--- config.mk ---
export PLATFORM = asap7
export DESIGN_NAME = frog_move_ctrl
export DESIGN_NICKNAME = d
export VERILOG_FILES = /design/src/rtl/frog_move_ctrl.sv
export SDC_FILE = /design/constraint.sdc
export NUM_CORES = 1
export LEC_CHECK = 0
export BUFFER_PORTS_ARGS = -buffer_cell BUFx3_ASAP7_75t_R
export CORE_AREA = 1.5 1.5 11.4 11.6
export CORNER = WC
export DETAILED_ROUTE_END_ITERATION = 16
export DIE_AREA = 0 0 12.9 13.1
export HOLD_SLACK_MARGIN = 6.0
export MAX_ROUTING_LAYER = M5
export PLACE_DENSITY_LB_ADDON = 0.2
export SYNTH_ARGS = -nofsm -noshare
export SYNTH_HDL_FRONTEND = slang
export SYNTH_SLANG_ARGS = --single-unit
--- constraint.sdc ---
# times in ps, capacitances in fF
create_clock -name clk -period 500 [get_ports clk]
set_clock_uncertainty 5 [all_clocks]
set_input_delay 0 -clock clk [delete_from_list [all_inputs] [get_ports clk]]
set_output_delay 0 -clock clk [all_outputs]
set_load 10 [all_outputs]
--- src/rtl/frog_move_ctrl.sv ---
// frog_move_ctrl: key front end for the Frogger LED row.
// Each key is synchronized, debounced, and turned into one move request per press.
// The two key requests are then resolved against each other and against the row's
// lightOn vector, and the result is registered onto L / R / blocked.
// Optional feature: define FROG_AUTOREPEAT_EN to add auto-repeat while a key is held.

// One key lane: 2-flop synchronizer, debouncer, and press FSM.
module frog_key_lane #(
    parameter int DEBOUNCE_CYCLES = 4,
    parameter int REPEAT_CYCLES   = 16
) (
    input  logic clk,
    input  logic reset,
    input  logic key,
    output logic db,
    output logic req
);
    typedef enum logic [1:0] {IDLE, ARMED, HELD} st_t;

    logic [1:0]  sync;
    logic [15:0] cnt;
    st_t         st, st_nx;
    logic        rep_hit;

    // Out-of-range parameters are rejected when the design is elaborated.
    if (DEBOUNCE_CYCLES < 1 || DEBOUNCE_CYCLES > 65535 ||
        REPEAT_CYCLES < 2 || REPEAT_CYCLES > 65535) begin : g_bad_cfg
        $error("frog_key_lane: DEBOUNCE_CYCLES or REPEAT_CYCLES out of range");
    end

    // Two-flop synchronizer for the asynchronous key.
    always_ff @(posedge clk or negedge reset) begin
        if (!reset) sync <= 2'b00;
        else        sync <= {sync[0], key};
    end

    // Debouncer: accept a new level only after it has held DEBOUNCE_CYCLES cycles.
    always_ff @(posedge clk or negedge reset) begin
        if (!reset) begin
            db  <= 1'b0;
            cnt <= '0;
        end else if (sync[1] == db) begin
            cnt <= '0;
        end else if (cnt == 16'(DEBOUNCE_CYCLES - 1)) begin
            db  <= sync[1];
            cnt <= '0;
        end else begin
            cnt <= cnt + 16'd1;
        end
    end

`ifdef FROG_AUTOREPEAT_EN
    logic [15:0] rcnt;

    // rcnt counts cycles since the last issued request while the key stays down,
    // so a hit at REPEAT_CYCLES-1 lands each repeat exactly REPEAT_CYCLES after the previous pulse.
    assign rep_hit = (st == HELD) && db && (rcnt == 16'(REPEAT_CYCLES - 1));

    // Repeat counter: runs through ARMED/HELD, restarts on each repeat, clears when the key goes idle.
    always_ff @(posedge clk or negedge reset) begin
        if (!reset)                           rcnt <= '0;
        else if (st == IDLE || st_nx == IDLE) rcnt <= '0;
        else if (rep_hit)                     rcnt <= '0;
        else                                  rcnt <= rcnt + 16'd1;
    end
`else
    assign rep_hit = 1'b0;
`endif

    // Press FSM state register.
    always_ff @(posedge clk or negedge reset) begin
        if (!reset) st <= IDLE;
        else        st <= st_nx;
    end

    // Press FSM next state; a request is raised on the debounced rising edge (and on repeats).
    always_comb begin
        st_nx = st;
        req   = 1'b0;
        case (st)
            IDLE:    if (db) begin
                         st_nx = ARMED;
                         req   = 1'b1;
                     end
            ARMED:   st_nx = db ? HELD : IDLE;
            HELD:    if (!db)         st_nx = IDLE;
                     else if (rep_hit) req  = 1'b1;
            default: st_nx = IDLE;
        endcase
    end
endmodule

// Top: two key lanes plus request resolution against the row.
module frog_move_ctrl #(
    parameter int N               = 8,
    parameter int DEBOUNCE_CYCLES = 4,
    parameter int REPEAT_CYCLES   = 16
) (
    input  logic         clk,
    input  logic         reset,
    input  logic         keyL,
    input  logic         keyR,
    input  logic [N-1:0] rowLights,
    output logic         L,
    output logic         R,
    output logic         blocked
);
    localparam int NUM_KEYS = 2;   // lane 1 = left, lane 0 = right

    logic [NUM_KEYS-1:0] keys, db, req;
    logic                mv_l, mv_r, blk;

    assign keys = {keyL, keyR};

    for (genvar k = 0; k < NUM_KEYS; k++) begin : g_lane
        frog_key_lane #(
            .DEBOUNCE_CYCLES(DEBOUNCE_CYCLES),
            .REPEAT_CYCLES  (REPEAT_CYCLES)
        ) u_lane (
            .clk  (clk),
            .reset(reset),
            .key  (keys[k]),
            .db   (db[k]),
            .req  (req[k])
        );
    end

    // Resolve requests: any conflict, row edge, or missing frog turns the move into a blocked pulse.
    always_comb begin
        mv_l = 1'b0;
        mv_r = 1'b0;
        blk  = 1'b0;
        if (req[1] && req[0])         blk = 1'b1;
        else if (req[1] || req[0]) begin
            if (rowLights == '0)      blk = 1'b1;
            else if (req[1]) begin
                if (db[0] || rowLights[N-1]) blk  = 1'b1;
                else                         mv_l = 1'b1;
            end else begin
                if (db[1] || rowLights[0])   blk  = 1'b1;
                else                         mv_r = 1'b1;
            end
        end
    end

    // Register the resolved result so every pulse is exactly one clean cycle.
    always_ff @(posedge clk or negedge reset) begin
        if (!reset) begin
            L       <= 1'b0;
            R       <= 1'b0;
            blocked <= 1'b0;
        end else begin
            L       <= mv_l;
            R       <= mv_r;
            blocked <= blk;
        end
    end
endmodule
==> flow_summary_export.csv, run 1 <==
group,metric,value,unit
yosys,synth_ff_type,"DFFASRHQNx1",
critical_path,required,553,ps
global_route,grtUsagem4,1.25,%
critical_path,timing.rr.start,"g_lane[1].u_lane.cnt[3]$_DFF_PN0_",
clocking,cts_buffers,5,
critical_path,critPathArrivalTime,477,ps
finish,antennaDiodeCount,0,
route,m3_wirelength,269,um
floorplanning,fp.dieArea,169,sq um
yosys,post_synth_num_cell_types,27,
floorplanning,start_util,32.8,%
floorplanning,die_w,12.9,um
global_route,grt_use_m3,8.55,%
outcome,status,"finished clean",
floorplanning,rows,36,
timing,fin_crit_sh,84.7,%
clocking,htree_levels,2,
placement,port_buffers,14,
global_route,grt_max_degree,46,
global_route,gr-max-usage-layer,"M2",
critical_path,cp-start-kind,"flip-flop",
route,antenna_left,0,
critical_path,worstPathMaxFanout,6,
yosys,async_reset_ff_share,100,%
finish,syn2layout_area_growth,23.5,%
yosys,synth.largest_area_cell,"DFFASRHQNx1",
clocking,cts_hold_buf,28,
yosys,synth-seq-area-share,54.1,%
global_route,grt_first_pass_wirelength,898,um
yosys,synth_top_area_share,54.1,%
clocking,clk_latency,87,ps
global_route,grtUsageTotal,5.27,%
route,dr_wl_m4,25,um
yosys,synthesis.area,31.5,sq um
route,vias,2074,
finish,fin_nets,288,
route,wl_m2,212,um
critical_path,r2r-end,"g_lane[1].u_lane.cnt[15]$_DFF_PN0_",
finish,finish.utilization,40.5,%
yosys,ys_warn_count,1,
route,totalWireLength,527,um
global_route,grtUsagem2,8.64,%
finish,final_cells,349,
global_route,overflow,0,
yosys,synth.avg_cell_area,0.163,sq um
finish,fillCellCount,494,
timing,slew_viol_final,0,
worst_hold_path,hold_class,"primary input to async pin",
clocking,path_clk_slew,75,ps
critical_path,ff2ff_path_depth,4,
critical_path,crit_type,"flip-flop to flip-flop",
run,maxCapViolations,0,
finish,drive_gt1_share,32.5,%
pwr,cellPowerDensity,5100,nW/um^2
timing,slew_headroom,60.8,%
pwr,ir_worst_vdd,2.25,mV
critical_path,r2r_setup_slack,77,ps
yosys,netlist_instances,193,
floorplanning,core,96.1,sq um
critical_path,crit_start,"g_lane[1].u_lane.cnt[3]$_DFF_PN0_",
floorplanning,io_pins,15,
route,avgViaCountPerCell,5.94,
critical_path,end_kind,"flip-flop",
clocking,cts_tree,"done",
route,first_pass_iters,2,
timing,setup_viol,0,
finish,stdcell_area,38.9,sq um
floorplanning,dieHeight,13.1,um
placement,place_area,36.0,sq um
clocking,cts.sinks,45,
placement,dp_cells,313,
placement,routabilityCongestion,0.518,
placement,hpwl,363,um
timing,hold_violations,0,
clocking,clock_path_buffers,2,
pwr,p_leak,364,nW
global_route,grt_pass1_vias,1991,
timing,max_freq,2.36,GHz
yosys,yosys-top-cells-area,"DFFASRHQNx1, AND3x1, XOR2x2, OAI21x1, OR4x1",
clocking,cts_setup_buffers,0,
yosys,ys_seq_elements,45,
route,routedWlPerCell,1.51,um
pwr,total_power,198,uW
timing,fin_crit,423,ps
critical_path,worstSetupEndpoint,"g_lane[1].u_lane.cnt[15]$_DFF_PN0_",
timing,timing.setup.tns,0,ps
clocking,cts_root_buf,"BUFx2",
route,drc_errors,0,
timing,rsz0062_at_grt,"no",
route,drt_iter0_drc,19,
timing,max_slew.worst_pin.slew,125,ps
cells in the mapped netlist (4+ instances only):
library cell	number
OR4x1	11
BUFx2	9
OA211x2	5
NAND2x1	12
AND4x1	8
XOR2x2	10
OAI21x1	13
INVx1	10
NOR2x1	5
AND2x2	11
DFFASRHQNx1	45
AND3x1	19
OR2x2	4
OR3x1	9
report_power, final:
group | internal [mW] | total, mW | leakage [nW] | switching, mW
Sequential | 0.0729 | 0.0834 | 89.1 | 0.0105
Combinational | 0.0354 | 0.0728 | 265 | 0.0371
Clock | 0.0116 | 0.0422 | 9.79 | 0.0306
per-stage QoR:
step	setup slack [ps]	hold WS [ps]
6_report	76.5	3.95
5_1_grt	63.6	6.66
4_1_cts	76.9	7.63
3_5_place_dp	89.1	-0.279
3_3_place_gp	92.7	-0.338
2_1_floorplan	81.4	-33.2
worst max-delay path: stages (launching register included):
cell and delay, ps:
DFFASRHQNx1 133, OR4x1 87, OR5x1 102, OAI21x1 28, AND3x1 39
state kept, by name, summed over array words and instances (netlist names):
name	cells
g_lane.u_lane.cnt	32
g_lane.u_lane.st	4
g_lane.u_lane.sync	4
g_lane.u_lane.db	2
L	1
R	1
blocked	1
layout by cell type (no fill, tap or decap), types with 2 or more instances in the layout:
cell	count
AND2x2	11
AND3x1	19
AND3x2	2
AND4x1	8
AND5x1	3
AOI21x1	3
BUFx2	34
BUFx3	14
DFFASRHQNx1	45
INVx1	10
NAND2x1	12
NOR2x1	5
OA211x2	5
OAI21x1	13
OR2x2	4
OR3x1	9
OR3x2	2
OR4x1	11
OR5x1	3
TIEHIx1	45
XOR2x2	10
worst min-delay path by stage:
| stage | depth (start not counted) | slack, ps | to | from |
|---|---|---|---|---|
| 3_3_place_gp | 1 | -0.3 | g_lane[0].u_lane.sync[0]$_DFF_PN0_ | keyR |
| 5_1_grt | 6 | 7 | g_lane[0].u_lane.cnt[12]$_DFF_PN0_ | reset |
| 4_1_cts | 4 | 8 | L$_DFF_PN0_ | rowLights[1] |
| 2_1_floorplan | 0 | -33 | L$_DFF_PN0_ | reset |
| 6_report | 6 | 4 | g_lane[0].u_lane.cnt[11]$_DFF_PN0_ | reset |
| 3_5_place_dp | 1 | -0.3 | g_lane[0].u_lane.sync[0]$_DFF_PN0_ | keyR |
logic make-up (layout without fill, tap and decap cells):
group | count (synthesis) | in the layout | synth area share (%)
flops | 45 | 45 | 54.1
buf+inv | 22 | 62 | 4.48
xor+xnor | 10 | 10 | 5.09
other cells | 1 | 45 | 0.139
simple gates | 91 | 91 | 27.1
compound gates | 24 | 24 | 9.11
routing by layer:
| metal | up-vias | part of all wire, % |
|---|---|---|
| M6 | 0 | 0 |
| M2 | 1201 | 40 |
| M3 | 57 | 51 |
| M1 | 799 | - |
| M4 | 17 | 4.7 |
| M7 | - | 0 |
| M5 | 0 | 3.8 |
area by class of cell:
| type | count | area (sq um) | area share [%] |
|---|---|---|---|
| repair buffers | 44 | 3.48 | 8.95 |
| multi-input cells | 125 | 13.0 | 33.4 |
| clock inverters | 3 | 0.510 | 1.31 |
| clock buffers | 5 | 0.365 | 0.936 |
| tie cells | 45 | 1.97 | 5.05 |
| flip-flops and latches | 45 | 17.1 | 43.8 |
| inverters | 10 | 0.437 | 1.12 |
| well taps | 72 | 2.10 | 5.39 |
Note: power is estimated with default switching activity, not from simulation.
==> inputs of run 2 (changes only) <==
--- a/config.mk
+++ b/config.mk
@@ -5,11 +5,12 @@
 export SDC_FILE = /design/constraint.sdc
 export NUM_CORES = 1
 export LEC_CHECK = 0
+export ABC_AREA = 1
 export BUFFER_PORTS_ARGS = -buffer_cell BUFx3_ASAP7_75t_R
-export CORE_AREA = 1.5 1.5 11.4 11.6
+export CORE_AREA = 1.5 1.5 12.5 12.7
 export CORNER = WC
 export DETAILED_ROUTE_END_ITERATION = 16
-export DIE_AREA = 0 0 12.9 13.1
+export DIE_AREA = 0 0 14 14.2
 export HOLD_SLACK_MARGIN = 6.0
 export MAX_ROUTING_LAYER = M5
 export PLACE_DENSITY_LB_ADDON = 0.2
==> constraint.sdc (replaced) <==
# times in ps, capacitances in fF
create_clock -name clk -period 430 [get_ports clk]
set_clock_uncertainty 5 [all_clocks]
set_input_delay 0 -clock clk [delete_from_list [all_inputs] [get_ports clk]]
set_output_delay 0 -clock clk [all_outputs]
set_load 10 [all_outputs]
==> run 2 against run 1 <==
  * First-iteration DRC count is 120% higher
  * Synthesized cell count is 48% higher
  * Worst hold slack better by 14 ps
  * Sequential power is 21% higher
  * Critical path type unchanged
  * Critical endpoint is now g_lane[1].u_lane.cnt[11]$_DFF_PN0_
  * Largest cell class is now multi-input gates
  * Largest power group is now combinational cells
==> flow_summary_export.csv, run 2 <==
group,metric,value,unit
outcome,status,"finished clean",
timing,hold_violations,0,
clocking,cts.sinks,45,
pwr,ir_worst_vdd,3.50,mV
yosys,post_synth_num_cell_types,20,
timing,setup_ws,68.5,ps
worst_hold_path,min_path_cells,7,
finish,final_cell_mix,"NOR2x1, DFFASRHQNx1, TIEHIx1, NAND2x1, INVx1",
clocking,cts_hold_buf,25,
yosys,synth.avg_cell_area,0.135,sq um
global_route,grtUsageTotal,5.28,%
finish,drive_gt1_share,23.4,%
clocking,htree_levels,2,
route,first_pass_iters,2,
clocking,cts_root_buf,"BUFx4",
floorplanning,start_util,31.9,%
timing,setup_viol,0,
critical_path,ff2ff_path_depth,6,
global_route,grt_first_pass_wirelength,1060,um
clocking,path_clk_slew,43,ps
critical_path,cp-start-kind,"flip-flop",
yosys,netlist_instances,286,
critical_path,crit_path_cell_trace,"NOR2x2 > NAND2x2 > NOR2x2 > NAND2x2 > NAND2x1 > NOR2x2",
worst_hold_path,hold_class,"primary input to flip-flop",
timing,slew_viol_final,0,
timing,rsz0062_at_grt,"no",
route,totalWireLength,613,um
pwr,p_leak,420,nW
pwr,comb_power_share,40.5,%
route,vias,2453,
critical_path,critPathArrivalTime,415,ps
finish,antennaDiodeCount,0,
critical_path,cpMaxStageDelayCell,"DFFASRHQNx1",
pwr,p_sw_share,41.4,%
clocking,clock_path_buffers,2,
timing,fin_crit,362,ps
floorplanning,io_pins,15,
timing,fin_crit_sh,84.1,%
timing,max_freq,2.77,GHz
yosys,synthesis.area,38.7,sq um
placement,routabilityCongestion,0.485,
floorplanning,rows,41,
timing,holdWs,17.8,ps
finish,top_regs,"g_lane.u_lane.cnt: 32 flops, g_lane.u_lane.st: 4 flops, g_lane.u_lane.sync: 4 flops",
critical_path,slowest_delay,124,ps
placement,place_area,44.2,sq um
pwr,p_sw,113,uW
timing,max_slew.worst_pin.slew,116,ps
floorplanning,dieHeight,14.2,um
route,drt_iter0_drc,41,
finish,fin_nets,387,
yosys,synth-seq-area-share,44.1,%
placement,place_ws,73.3,ps
placement,hpwl,464,um
yosys,synth_common_cells,"NOR2x1, DFFASRHQNx1, NAND2x1, INVx1",
placement,port_buffers,14,
global_route,grt_pass1_vias,2361,
yosys,yosys-top-cells-area,"DFFASRHQNx1, NOR2x1, NAND2x1, AOI21x1, AND2x2",
route,antenna_left,0,
yosys,yosys.cell_count.top_type,"NOR2x1",
yosys,synth.largest_area_cell,"DFFASRHQNx1",
critical_path,worstPathMaxFanout,7,
yosys,async_reset_ff_share,100,%
timing,slew_headroom,63.7,%
route,avgViaCountPerCell,5.36,
pwr,cellPowerDensity,5780,nW/um^2
finish,largest_register_ffs,32,
critical_path,required,483,ps
pwr,total_power,273,uW
run,maxCapViolations,0,
floorplanning,die_w,14,um
pwr,seq_power_share,37.0,%
floorplanning,core,121,sq um
yosys,ys_seq_elements,45,
timing,timing.setup.tns,0,ps
route,routedWlPerCell,1.34,um
yosys,ys_warn_count,1,
yosys,synth_top_area_share,44.1,%
finish,largest-register,"g_lane.u_lane.cnt",
floorplanning,fp.dieArea,199,sq um
critical_path,cp_common_cell,"NOR2x2",
finish,stdcell_area,47.2,sq um
critical_path,crit_type,"flip-flop to flip-flop",
critical_path,r2r_setup_slack,68,ps
global_route,grt_max_degree,46,
finish,layout_commonest_cell,"NOR2x1",
yosys,synth_ff_type,"DFFASRHQNx1",
finish,fillCellCount,629,
clocking,cts_setup_buffers,0,
clocking,cts_tree,"done",
critical_path,end_kind,"flip-flop",
finish,syn2layout_area_growth,21.9,%
global_route,overflow,0,
pwr,p_int,159,uW
clocking,clk_latency,84,ps
clocking,cts_buffers,5,
pwr,p_clk_share,22.5,%
route,drc_errors,0,
==> run 2: through the flow <==
stage          util [%]  instances
4_1_cts            38.9        458
6_report           38.9        458
3_3_place_gp       36.4        425
2_1_floorplan         -        330
3_5_place_dp       36.4        425
5_1_grt            38.9        458
==> run 2: per-layer routing <==
metal / track usage, % / routed length (um) / vias to the layer above
M2: 8.75 / 249 / 1369
M3: 8.59 / 315 / 51
M5: 1.33 / 21 / 0
M7: - / 0 / -
M1: - / - / 1014
M4: 1.01 / 26 / 19
M6: - / 0 / 0
==> run 2: worst max-delay path, delay by kind of cell, from the launching register on <==
kind	cells	cell delay, ps
AND/OR/NAND/NOR	6	205
flip-flops	1	124
==> run 2: layout make-up <==
class | count | area (sq um) | share of cell area (%)
tie | 45 | 1.97 | 4.17
sequential | 45 | 17.1 | 36.1
inverter | 36 | 1.59 | 3.37
timing repair buffer | 39 | 3.12 | 6.61
multi-input combinational | 203 | 20.0 | 42.3
clock buffer | 6 | 0.714 | 1.51
tap | 82 | 2.39 | 5.07
clock inverter | 2 | 0.394 | 0.834
==> run 2: logic make-up (layout without fill, tap and decap cells) <==
group / Yosys count / count (layout) / share of synthesized area (%)
other: 1 / 45 / 0.113
buffers and inverters: 37 / 83 / 4.29
XOR/XNOR: 2 / 2 / 0.828
AO/OA/AOI/OAI: 42 / 42 / 11.6
AND/OR/NAND/NOR: 159 / 159 / 39.1
flip-flops: 45 / 45 / 44.1
==> run 2: worst paths after layout <==
| check | startpoint | end |
|---|---|---|
| max | g_lane[1].u_lane.cnt[0]$_DFF_PN0_ | g_lane[1].u_lane.cnt[11]$_DFF_PN0_ |
| min | rowLights[5] | L$_DFF_PN0_ |
| max reg2reg | g_lane[1].u_lane.cnt[0]$_DFF_PN0_ | g_lane[1].u_lane.cnt[11]$_DFF_PN0_ |
| min reg2reg | g_lane[1].u_lane.sync[0]$_DFF_PN0_ | g_lane[1].u_lane.sync[1]$_DFF_PN0_ |
| max in group asynchronous | reset | g_lane[0].u_lane.cnt[14]$_DFF_PN0_ |
| min in group asynchronous | reset | blocked$_DFF_PN0_ |
==> run 2: power by group through the flow <==
stage,Sequential [mW],Clock [mW],Combinational [mW]
final,0.101,0.0612,0.110
after global routing,0.102,0.0656,0.117
after CTS,0.101,0.0622,0.112
after detailed placement,0.103,0,0.106
after global placement,0.103,0,0.105
after floorplan,0.102,0,0.0917
